<file path="config.mk">
export PLATFORM = asap7
export DESIGN_NAME = alu_op_sequencer
export DESIGN_NICKNAME = d
export VERILOG_FILES = /design/src/rtl/alu_seq_pkg.sv /design/src/rtl/alu_result_fifo.sv /design/src/rtl/alu_op_sequencer.sv
export SDC_FILE = /design/constraint.sdc
export NUM_CORES = 1
export LEC_CHECK = 0
export ABC_AREA = 1
export BUFFER_PORTS_ARGS = -buffer_cell BUFx2_ASAP7_75t_R
export CAP_MARGIN = 20
export CORE_MARGIN = 2
export CORE_UTILIZATION = 53
export CORNER = TC
export CTS_CLUSTER_DIAMETER = 40
export CTS_CLUSTER_SIZE = 8
export DETAILED_ROUTE_END_ITERATION = 10
export GPL_ROUTABILITY_DRIVEN = 1
export PLACE_DENSITY = 0.84
export SKIP_CTS_REPAIR_TIMING = 1
export SYNTH_ARGS = -nofsm -noshare
export SYNTH_HDL_FRONTEND = slang
export SYNTH_SLANG_ARGS = --single-unit
</file>
<file path="constraint.sdc">
# times in ps, capacitances in fF
create_clock -name clk -period 250 [get_ports clk]
set_clock_uncertainty 10 [all_clocks]
set_input_delay 12.5 -clock clk [delete_from_list [all_inputs] [get_ports clk]]
set_output_delay 12.5 -clock clk [all_outputs]
set_load 5 [all_outputs]
</file>
<file path="src/rtl/alu_seq_pkg.sv">
// rtl/alu_seq_pkg.sv - shared types and widths for the arithmetic-unit front end
package alu_seq_pkg;

    localparam int RES_W  = 8;
    localparam int OPND_W = 4;

    typedef enum logic [1:0] {
        OP_RSVD = 2'b00,
        OP_SUB  = 2'b01,
        OP_ADD  = 2'b10,
        OP_MUL  = 2'b11
    } op_t;

    typedef enum logic [1:0] {
        IDLE    = 2'd0,
        SETTLE  = 2'd1,
        CAPTURE = 2'd2
    } state_t;

endpackage

</file>
<file path="src/rtl/alu_result_fifo.sv">
// rtl/alu_result_fifo.sv - power-of-two result queue with push/pop and occupancy outputs
module alu_result_fifo #(
    parameter int DEPTH = 4,
    parameter int WIDTH = 8
) (
    input  logic                     clk,
    input  logic                     rst_n,
    input  logic                     push,
    input  logic [WIDTH-1:0]         push_data,
    input  logic                     pop,
    output logic [WIDTH-1:0]         pop_data,
    output logic [$clog2(DEPTH):0]   count,
    output logic                     full,
    output logic                     empty
);
    localparam int PTR_W = $clog2(DEPTH);
    localparam logic [PTR_W-1:0] PTR_ONE = 1;
    localparam logic [PTR_W:0]   CNT_ONE = 1;

    logic [WIDTH-1:0] mem [DEPTH];
    logic [PTR_W-1:0] wr_ptr;
    logic [PTR_W-1:0] rd_ptr;
    logic             push_ok;
    logic             pop_ok;

    assign full    = (count == (PTR_W + 1)'(DEPTH));
    assign empty   = (count == '0);
    assign pop_ok  = pop && !empty;
    assign push_ok = push && (!full || pop_ok);

    // Head reads as zero when empty so stale storage never reaches the outputs.
    assign pop_data = empty ? '0 : mem[rd_ptr];

    always_ff @(posedge clk) begin
        if (push_ok) begin
            mem[wr_ptr] <= push_data;
        end
    end

    always_ff @(posedge clk) begin
        if (!rst_n) begin
            wr_ptr <= '0;
            rd_ptr <= '0;
            count  <= '0;
        end else begin
            if (push_ok) begin
                wr_ptr <= wr_ptr + PTR_ONE;
            end
            if (pop_ok) begin
                rd_ptr <= rd_ptr + PTR_ONE;
            end
            if (push_ok && !pop_ok) begin
                count <= count + CNT_ONE;
            end else if (pop_ok && !push_ok) begin
                count <= count - CNT_ONE;
            end
        end
    end

endmodule

</file>
<file path="src/rtl/alu_op_sequencer.sv">
// rtl/alu_op_sequencer.sv - registered request/settle/capture front end for the 4-bit arithmetic unit
module alu_op_sequencer
    import alu_seq_pkg::*;
#(
    parameter int SETTLE_CYCLES = 1,
    parameter int DEPTH         = 4,
    parameter int TAG_W         = 4
) (
    input  logic              clk,
    input  logic              rst_n,
    input  logic              in_valid,
    output logic              in_ready,
    input  logic [OPND_W-1:0] in_a,
    input  logic [OPND_W-1:0] in_b,
    input  logic [1:0]        in_op,
    input  logic [TAG_W-1:0]  in_tag,
    output logic [OPND_W-1:0] alu_a,
    output logic [OPND_W-1:0] alu_b,
    output logic [1:0]        alu_op,
    input  logic [RES_W-1:0]  alu_result,
    output logic              out_valid,
    input  logic              out_ready,
    output logic [RES_W-1:0]  out_result,
    output logic [TAG_W-1:0]  out_tag,
    output logic              out_err
);
    localparam int PAY_W = RES_W + TAG_W + 1;
    localparam int CNT_W = $clog2(DEPTH) + 1;

    state_t            state;
    state_t            state_nxt;
    logic [3:0]        settle_cnt;
    logic [TAG_W-1:0]  tag_q;
    logic              accept;
    logic              capture;
    logic              op_err;
    logic [RES_W-1:0]  cap_result;
    logic [PAY_W-1:0]  push_data;
    logic [PAY_W-1:0]  head_data;
    logic [CNT_W-1:0]  fifo_count;
    logic              fifo_full;
    logic              fifo_empty;

    // Only one request is ever in flight, so a free slot at accept time guarantees room at capture.
    assign in_ready = rst_n && (state == IDLE) && (fifo_count < CNT_W'(DEPTH));
    assign accept   = in_valid && in_ready;

    always_ff @(posedge clk) begin
        if (!rst_n) begin
            state      <= IDLE;
            alu_a      <= '0;
            alu_b      <= '0;
            alu_op     <= '0;
            tag_q      <= '0;
            settle_cnt <= '0;
        end else begin
            state <= state_nxt;
            if (accept) begin
                alu_a      <= in_a;
                alu_b      <= in_b;
                alu_op     <= in_op;
                tag_q      <= in_tag;
                settle_cnt <= 4'(SETTLE_CYCLES - 1);
            end else if (state == SETTLE && settle_cnt != 4'd0) begin
                settle_cnt <= settle_cnt - 4'd1;
            end
        end
    end

    always_comb begin
        state_nxt = state;
        capture   = 1'b0;
        case (state)
            IDLE: begin
                if (accept) begin
                    state_nxt = SETTLE;
                end
            end
            SETTLE: begin
                if (settle_cnt == 4'd0) begin
                    state_nxt = CAPTURE;
                end
            end
            CAPTURE: begin
                capture   = 1'b1;
                state_nxt = IDLE;
            end
            default: begin
                state_nxt = IDLE;
            end
        endcase
    end

    // Operand registers are left untouched after capture to keep the unit inputs quiet.
    assign op_err     = (alu_op == OP_RSVD);
    assign cap_result = op_err ? '0 : alu_result;
    assign push_data  = {cap_result, tag_q, op_err};

    alu_result_fifo #(
        .DEPTH (DEPTH),
        .WIDTH (PAY_W)
    ) u_fifo (
        .clk       (clk),
        .rst_n     (rst_n),
        .push      (capture && !fifo_full),
        .push_data (push_data),
        .pop       (out_ready),
        .pop_data  (head_data),
        .count     (fifo_count),
        .full      (fifo_full),
        .empty     (fifo_empty)
    );

    assign out_valid = !fifo_empty;
    assign {out_result, out_tag, out_err} = head_data;

endmodule

</file>
==> out/metrics.yaml, run 1 <==
outcome: "complete, but fails checks"
violations: "setup timing"
grt_pass1_wl_mm: 1.59
synth_area_leaders: "DFFHQNx1 44%, OAI21x1 13%, AO21x1 9.1%"
dieHeight_um: 14.1
slew_headroom_pct: 75.6
die-area_um2: 198
nNetsFinal: 591
setup_violations: 23
r2r-end: "u_fifo.mem[2][4]"
ant_nets: 0
die_w_um: 14.1
portBuffers: 50
min_to: "u_fifo.count[1]"
avgSynthCellArea_um2: 0.134
synthToLayoutAreaGrowth_pct: 32.5
final_max_slew_viol_count: 0
dr.first_iter.drc_count: 54
wl_m3_um: 609
cts.sink_count: 81
ys_seq_area_share_pct: 44.0
highest_layer: "M5"
wl_m4_um: 140
layout_common_cells: "124 x BUFx2, 80 x DFFHQNx1, 60 x OAI21x1"
antennaDiodeCount: 0
tightest_slew_ps: 78.0
wire_per_inst_um: 1.87
stdcell_area_um2: 71.2
grtUsageTotal_pct: 6.07
cts_buffers: 9
synth.distinct_cells: 25
post_dp_cell_area_um2: 60.4
required_ps: 228
worst-setup-path-type: "reg -> out"
max_freq_mhz: 3350
path_max_fanout: 13
setup_ws_ps: -48.5
post-route-min-period_ps: 298
first_pass_iters: 4
num_vias: 4203
cap_violations: 0
power_density_nw_per_um2: 16300
ys_warn_count: 1
grt_overflow: 0
clk_latency_ps: 67
rrSetupSlack_ps: -6
fin_crit_sh_pct: 119
arrival_ps: 276
r2r_cells: 8
holdCritPathClass: "in -> reg"
rsz0062_at_grt: "yes"
cts_max_path_buffers: 2
ios: 51
drcViolationCount: 0
min_path_cells: 7
vias_per_cell: 6.55
initial_core_util_pct: 55.3
grt_pass1_vias: 3442
synthesis.nets: 427
drive_gt1_share_pct: 39.6
finalSetupTns_ps: -649
yosysTopAreaCell: "DFFHQNx1"
core_region_area_um2: 97.1
gp_congestion: 0.553
synthCells: 401
final_util_pct: 73.3
cts_root_buf: "BUFx2"
stdcell_count: 642
ys_seq_elements: 81
clk_pin_slew_ps: 43
start_kind: "flop"
wl_m2_um: 420
end_kind: "output port"
worstReg2RegStart: "u_fifo.count[0]"
grt_max_degree: 27
min_from: "out_ready"
yosysTopAreaCellShare_pct: 44.0
p_leak_uw: 0.0717
hpwl_um: 725
ir_drop_mv: 7.39
num_rows: 36
synth_area_um2: 53.7
place_inst: 530
routed_wl_mm: 1.20
cts_tree: "done"
htree_levels: 3
finalHoldViolations: 0
layout_commonest_cell: "BUFx2"
-- layer usage --
layer  up-vias  GRT usage, %
M7           -             0
M6           0             0
M5           0          1.21
M4          27          3.48
M3         239          12.5
M2        2259          12.4
M1        1678             -
-- worst max path at each step --
| stage | slack [ps] | end | start |
|---|---|---|---|
| 2_1_floorplan | -5 | u_fifo.mem[2][0] | u_fifo.count[2] |
| 3_5_place_dp | 5 | u_fifo.mem[3][9] | state[1] |
| 6_report | -48 | out_tag[2] | flop |
| 4_1_cts | -58 | out_tag[2] | flop |
| 3_3_place_gp | 9 | u_fifo.count[0] | state[1] |
| 5_1_grt | -60 | out_tag[2] | flop |
-- registers in the layout (all words and copies together), names as in the netlist, named ones only --
name           count
alu_a              4
alu_b              4
alu_op             2
settle_cnt         4
state              2
tag_q              4
u_fifo.count       3
u_fifo.mem        52
u_fifo.rd_ptr      2
u_fifo.wr_ptr      2
-- area by class of cell --
| class | count | area, µm² |
|---|---|---|
| clock buffers | 13 | 1.85 |
| clock inverters | 3 | 0.277 |
| fillers | 435 | 26.0 |
| inverters | 44 | 2.00 |
| multi-input cells | 254 | 26.4 |
| flip-flops and latches | 81 | 23.6 |
| well taps | 72 | 2.10 |
| repair buffers | 174 | 14.8 |
| repair inverters | 1 | 0.0729 |
-- Yosys cell counts, drive strengths merged --
master and number:
AOI21 21, AND4 2, XOR2 1, OR3 11, AOI211 1, BUF 22
OA21 5, OR2 1, AND3 4, NAND3 1, XNOR2 1, OAI22 14
AO21 56, OAI21 60, DFFHQN 81, INV 44, NAND2 47, NOR2 8
OR4 9, AND2 12
-- stage by stage --
stage,hold slack [ps],setup WS [ps],power [µW]
finish,3.89,-48.5,1160
global route,1.75,-60.1,1190
CTS,-55.2,-57.9,1090
detailed placement,25.5,5.36,818
global placement,25.2,9.25,813
floorplan,7.36,-4.54,752
-- report_power, final --
group / internal (µW) / switching [µW]
combinational: 179 / 198
clock: 146 / 141
sequential: 459 / 38.1
-- critical path, stage by stage, from the launching register on --
cell	delay [ps]
DFFHQNx2	88
BUFx12f	31
AO21x1	22
AO21x1	25
AOI21x1	13
BUFx3	25
-- kinds of logic (layout without fill, tap and decap cells) --
kind of cell	Yosys count	count (layout)	synth area share (%)
xor gates and xnor gates	2	2	0.597
and+or+nand+nor	95	95	16.2
buffers and inverters	66	235	7.39
AOI/OAI and AO/OA	157	157	31.8
DFF	81	81	44.0
Note: power is estimated with default switching activity, not from simulation.
==> run 2: changes to the inputs <==
--- a/config.mk
+++ b/config.mk
@@ -6,10 +6,10 @@
 export NUM_CORES = 1
 export LEC_CHECK = 0
 export ABC_AREA = 1
-export BUFFER_PORTS_ARGS = -buffer_cell BUFx2_ASAP7_75t_R
+export BUFFER_PORTS_ARGS = -buffer_cell BUFx4_ASAP7_75t_R
 export CAP_MARGIN = 20
 export CORE_MARGIN = 2
-export CORE_UTILIZATION = 53
+export CORE_UTILIZATION = 55
 export CORNER = TC
 export CTS_CLUSTER_DIAMETER = 40
 export CTS_CLUSTER_SIZE = 8
==> constraint.sdc (replaced) <==
# times in ps, capacitances in fF
create_clock -name clk -period 360 [get_ports clk]
set_clock_uncertainty 10 [all_clocks]
set_input_delay 18 -clock clk [delete_from_list [all_inputs] [get_ports clk]]
set_output_delay 18 -clock clk [all_outputs]
set_load 5 [all_outputs]
==> out/metrics.yaml, run 2 (same netlist as run 1, synthesis figures left out) <==
grt_pass1_wl_mm: 1.54  # was 1.59 mm
endpoint: "out_tag[0]"  # was out_tag[2]
drcViolationCount: 0  # unchanged
wl_m4_um: 105  # was 140 µm
tightest_slew_ps: 116  # was 78.0 ps
worst-path-buf-inv: 1  # was 2
initial_core_util_pct: 56.2  # was 55.3%
nNetsFinal: 529  # was 591
required_ps: 332  # was 228 ps
critPathLaunch: "u_fifo.count[0]"
slew_headroom_pct: 63.7  # was 75.6%
num_vias: 3727  # was 4203
ir_drop_mv: 6.08  # was 7.39 mV
setup_violations: 0  # was 23
finalSetupTns_ps: 0  # was -649 ps
portBuffers: 50  # unchanged
highest_layer: "M5"  # unchanged
wire_per_inst_um: 1.75  # was 1.87 µm
routed_wl_mm: 1.02  # was 1.20 mm
critical_path.slowest_cell: "DFFHQNx1"  # was DFFHQNx2
holdCritPathClass: "in -> reg"  # unchanged
vias_per_cell: 6.43  # was 6.55
multi_input_area_um2: 26.2  # was 26.4 µm²
cts_tree: "done"  # unchanged
fin_crit_sh_pct: 90.9
die-area_um2: 193  # was 198 µm²
cts_root_buf: "BUFx2"  # unchanged
num_rows: 36  # unchanged
min_path_cells: 3  # was 7
cts_buffers: 9  # unchanged
drive_gt1_share_pct: 30.5  # was 39.6%
gp_congestion: 0.568  # was 0.553
slowest_delay_ps: 70  # was 88 ps
rrSetupSlack_ps: 40  # was -6 ps
end_kind: "output port"  # unchanged
grt_overflow: 0  # unchanged
final_max_slew_viol_count: 0  # unchanged
seq_area_um2: 23.6  # about the same
fill_cells: 465  # was 435
core_region_area_um2: 95.5  # was 97.1 µm²
first_pass_iters: 3  # was 4
path_max_fanout: 14  # was 13
cp.depth: 4  # was 5
arrival_ps: 299  # was 276 ps
pre_cts_slack_ps: 62.9  # was 5.36 ps
total_power_uw: 748  # was 1160 µW
post-route-min-period_ps: 327
antennaDiodeCount: 0  # unchanged
worstReg2RegStart: "u_fifo.count[2]"  # was u_fifo.count[0]
synthToLayoutAreaGrowth_pct: 22.3  # was 32.5%
final_util_pct: 68.8  # was 73.3%
cts_max_path_buffers: 2  # unchanged
power_density_nw_per_um2: 11400  # was 16300 nW/µm²
ant_nets: 0  # unchanged
largest_register_ffs: 52  # unchanged
cap_violations: 0  # unchanged
hpwl_um: 697  # was 725 µm
grt_pass1_vias: 3243  # was 3442
layout_commonest_cell: "DFFHQNx1"  # was BUFx2
top_register: "u_fifo.mem"  # unchanged
r2r-end: "alu_b[2]"  # was u_fifo.mem[2][4]
die_w_um: 13.9  # was 14.1 µm
layout_common_cells: "81 x DFFHQNx1, 66 x BUFx2, 60 x OAI21x1"  # was 124 x BUFx2, 80 x DFFHQNx1, 60 x OAI21x1
worst-setup-path-type: "reg -> out"  # unchanged
wl_m2_um: 358  # was 420 µm
setup_ws_ps: 32.6  # was -48.5 ps
ios: 51  # unchanged
start_kind: "flop"  # unchanged
max_freq_mhz: 3050
r2r_cells: 5  # was 8
dieHeight_um: 13.9  # was 14.1 µm
wl_m3_um: 515  # was 609 µm
grtUsageTotal_pct: 6.01  # was 6.07%
path_cells: "NAND2x1, NOR2x2, AOI21x1, BUFx4"  # was BUFx12f, AO21x1, AO21x1, AOI21x1, BUFx3
rsz0062_at_grt: "no"  # was yes
outcome: "finished clean"  # was complete, but fails checks
dr.first_iter.drc_count: 100  # was 54
grt_max_degree: 27  # unchanged
cts.sink_count: 81  # unchanged
htree_levels: 3  # unchanged
clk_pin_slew_ps: 38  # was 43 ps
clk_latency_ps: 65  # was 67 ps
finalHoldViolations: 0  # unchanged
p_leak_uw: 0.0618  # was 0.0717 µW
critical_path.top_delay_family: "simple AND/OR/NAND/NOR gates"  # was flip-flops
## run 2: cell count changes in the layout (fill, tap and decap cells not counted), moves of 10 or more
cell / before / now
BUFx2: 124 / 66
BUFx4: 0 / 50
BUFx3: 42 / 5
BUFx6f: 12 / 2
## run 2: power breakdown
group          total, µW  internal [µW]  switching (µW)
combinational        222           99.5             122
clock                182           90.3            91.9
sequential           344            318            25.8
total                748            508             240
## run 2: how the worst min path moves through the flow
| stage | slack, ps | to | startpoint |
|---|---|---|---|
| 6_report | 6 | alu_b[1] | in_valid |
| 5_1_grt | 2 | alu_b[1] | in_valid |
| 4_1_cts | -39 | tag_q[2] | in_tag[2] |
| 3_5_place_dp | 39 | tag_q[2] | in_tag[2] |
| 3_3_place_gp | 39 | alu_a[1] | in_a[1] |
| 2_1_floorplan | 13 | alu_a[0] | in_a[0] |
## run 2: tightest hold or removal path: stages
cell and delay, ps:
BUFx4 24, NAND2x2 42, OAI22x1 17
## run 2: area by class of cell
type | instances | share of cell area, %
sequential | 81 | 36.0
clock buffer | 15 | 2.75
clock inverter | 1 | 0.178
inverter | 44 | 2.97
tap | 72 | 3.20
timing repair buffer | 113 | 15.1
multi-input combinational | 254 | 39.8
## run 2: metal layers
layer  global-route usage (%)  vias up
M6                          0        0
M3                       12.0      168
M4                       3.11       32
M2                       12.3     1973
M5                       2.02        0
M7                          0        -
M1                          -     1554
## run 2: per-stage QoR
| step | hold WS, ps | cells | cell area [µm²] |
|---|---|---|---|
| final | 6.27 | 580 | 65.7 |
| after floorplan | 12.9 | 401 | 53.7 |
| after detailed placement | 38.8 | 508 | 59.6 |
| after global routing | 1.76 | 580 | 65.7 |
| after global placement | 38.6 | 508 | 59.6 |
| after CTS | -39.3 | 524 | 61.5 |
==> run 3: changes to the inputs <==
--- a/config.mk
+++ b/config.mk
@@ -9,13 +9,13 @@
 export BUFFER_PORTS_ARGS = -buffer_cell BUFx4_ASAP7_75t_R
 export CAP_MARGIN = 20
 export CORE_MARGIN = 2
-export CORE_UTILIZATION = 55
+export CORE_UTILIZATION = 40
 export CORNER = TC
 export CTS_CLUSTER_DIAMETER = 40
 export CTS_CLUSTER_SIZE = 8
 export DETAILED_ROUTE_END_ITERATION = 10
 export GPL_ROUTABILITY_DRIVEN = 1
-export PLACE_DENSITY = 0.84
+export PLACE_DENSITY = 0.66
 export SKIP_CTS_REPAIR_TIMING = 1
 export SYNTH_ARGS = -nofsm -noshare
 export SYNTH_HDL_FRONTEND = slang
==> out/metrics.yaml, run 3 (same netlist as run 1, synthesis figures left out) <==
outcome: "finished clean"  # unchanged
finalHoldViolations: 0  # unchanged
top_register: "u_fifo.mem"  # unchanged
ant_nets: 0  # unchanged
clk_pin_slew_ps: 24  # was 38 ps
layout_common_cells: "81 x DFFHQNx1, 60 x OAI21x1, 59 x BUFx4"  # was 81 x DFFHQNx1, 66 x BUFx2, 60 x OAI21x1
ir_drop_mv: 3.47  # was 6.08 mV
routed_wl_mm: 1.02  # about the same
grt_pass1_wl_mm: 1.61  # was 1.54 mm
top_usage_layer: "M2"  # unchanged
finalSetupTns_ps: 0  # unchanged
grt.m2_usage_pct: 11.1  # was 12.3%
largest_register_ffs: 52  # unchanged
ios: 51  # unchanged
initial_core_util_pct: 41.2  # was 56.2%
whs_ps: 2.38  # was 6.27 ps
rrSetupSlack_ps: 56  # was 40 ps
slew_headroom_pct: 65.8  # was 63.7%
holdCritPathClass: "in -> reg"  # unchanged
final_util_pct: 49.8  # was 68.8%
end_kind: "output port"  # unchanged
use_m4_pct: 3.18  # was 3.11%
cts.sink_count: 81  # unchanged
p_leak_uw: 0.0606  # was 0.0618 µW
cts_tree: "done"  # unchanged
grtUsageTotal_pct: 5.06  # was 6.01%
core_region_area_um2: 130  # was 95.5 µm²
cap_violations: 0  # unchanged
grt_overflow: 0  # unchanged
min_path_cells: 4  # was 3
start_kind: "flop"  # unchanged
arrival_ps: 288  # was 299 ps
setup_violations: 0  # unchanged
synthToLayoutAreaGrowth_pct: 20.9  # was 22.3%
drcViolationCount: 0  # unchanged
max_freq_mhz: 3170  # was 3050 MHz
stdcell_count: 579  # was 580
die_w_um: 15.6  # was 13.9 µm
post-route-min-period_ps: 316  # was 327 ps
worst-setup-path-type: "reg -> out"  # unchanged
drive_gt1_share_pct: 28.5  # was 30.5%
grt_pass1_vias: 3332  # was 3243
die-area_um2: 243  # was 193 µm²
wire_per_inst_um: 1.77  # was 1.75 µm
portBuffers: 50  # unchanged
vias_per_cell: 6.37  # was 6.43
worstReg2RegStart: "u_fifo.count[2]"  # unchanged
r2r_cells: 7  # was 5
gp_congestion: 0.540  # was 0.568
dieHeight_um: 15.6  # was 13.9 µm
htree_levels: 3  # unchanged
num_rows: 42  # was 36
required_ps: 332  # about the same
stdcell_area_um2: 64.9  # was 65.7 µm²
layout_commonest_cell: "DFFHQNx1"  # unchanged
use_m3_pct: 9.30  # was 12.0%
clk_latency_ps: 63  # was 65 ps
num_vias: 3687  # was 3727
r2r-end: "u_fifo.mem[1][9]"  # was alu_b[2]
dr.first_iter.drc_count: 85  # was 100
hpwl_um: 714  # was 697 µm
min_from: "alu_result[6]"  # was in_valid
cts_root_buf: "BUFx4"  # was BUFx2
power_density_nw_per_um2: 11400  # about the same
cts_max_path_buffers: 2  # unchanged
antennaDiodeCount: 0  # unchanged
final_max_slew_viol_count: 0  # unchanged
post_dp_cell_area_um2: 60.1  # was 59.6 µm²
path_max_fanout: 14  # unchanged
min_to: "u_fifo.mem[2][11]"  # was alu_b[1]
first_pass_iters: 3  # unchanged
rsz0062_at_grt: "no"  # unchanged
nNetsFinal: 516  # was 529
place_inst: 523  # was 508
grt_max_degree: 27  # unchanged
tightest_slew_ps: 110  # was 116 ps
fin_crit_sh_pct: 87.7  # was 90.9%
cts_buffers: 9  # unchanged
## run 3: report_power, final
part	leakage (µW)	total, µW	switching, µW	internal [µW]
clock	0.00230	178	87.2	90.9
sequential	0.0178	345	26.0	319
combinational	0.0405	219	121	98.6
total	0.0606	743	234	509
## run 3: critical path: stages (launching register included)
cell      delay (ps)
DFFHQNx1          66
NAND2x1           38
NOR2x1            19
BUFx3             41
AOI21x1           24
BUFx4             34
## run 3: final cells by class
class                   count  area (µm²)
clock buffers              16        1.87
fillers                   632        65.5
inverters                  44        1.95
well taps                  84        2.45
multi-input cells         254        26.1
repair buffers            100        8.89
flip-flops and latches     81        23.6
## run 3: metal layers
layer	vias to the layer above	routed length [µm]
M1	1528	-
M4	22	97
M3	138	485
M7	-	0
M2	1999	418
M5	0	21
M6	0	0
## run 3: worst max path at each step
| stage | from | endpoint | cells past startpoint |
|---|---|---|---|
| 2_1_floorplan | u_fifo.count[2] | u_fifo.mem[1][10] | 6 |
| 3_3_place_gp | u_fifo.count[2] | u_fifo.mem[1][9] | 7 |
| 3_5_place_dp | u_fifo.count[2] | u_fifo.mem[1][6] | 7 |
| 4_1_cts | u_fifo.count[0] | out_tag[0] | 5 |
| 5_1_grt | u_fifo.count[0] | out_tag[0] | 5 |
| 6_report | u_fifo.count[0] | out_tag[0] | 5 |
## run 3: stage by stage
step | setup WS [ps] | power, µW
3_3_place_gp | 69.6 | 569
3_5_place_dp | 63.6 | 572
6_report | 44.2 | 743
4_1_cts | 41.2 | 741
2_1_floorplan | 101 | 522
5_1_grt | 29.7 | 767
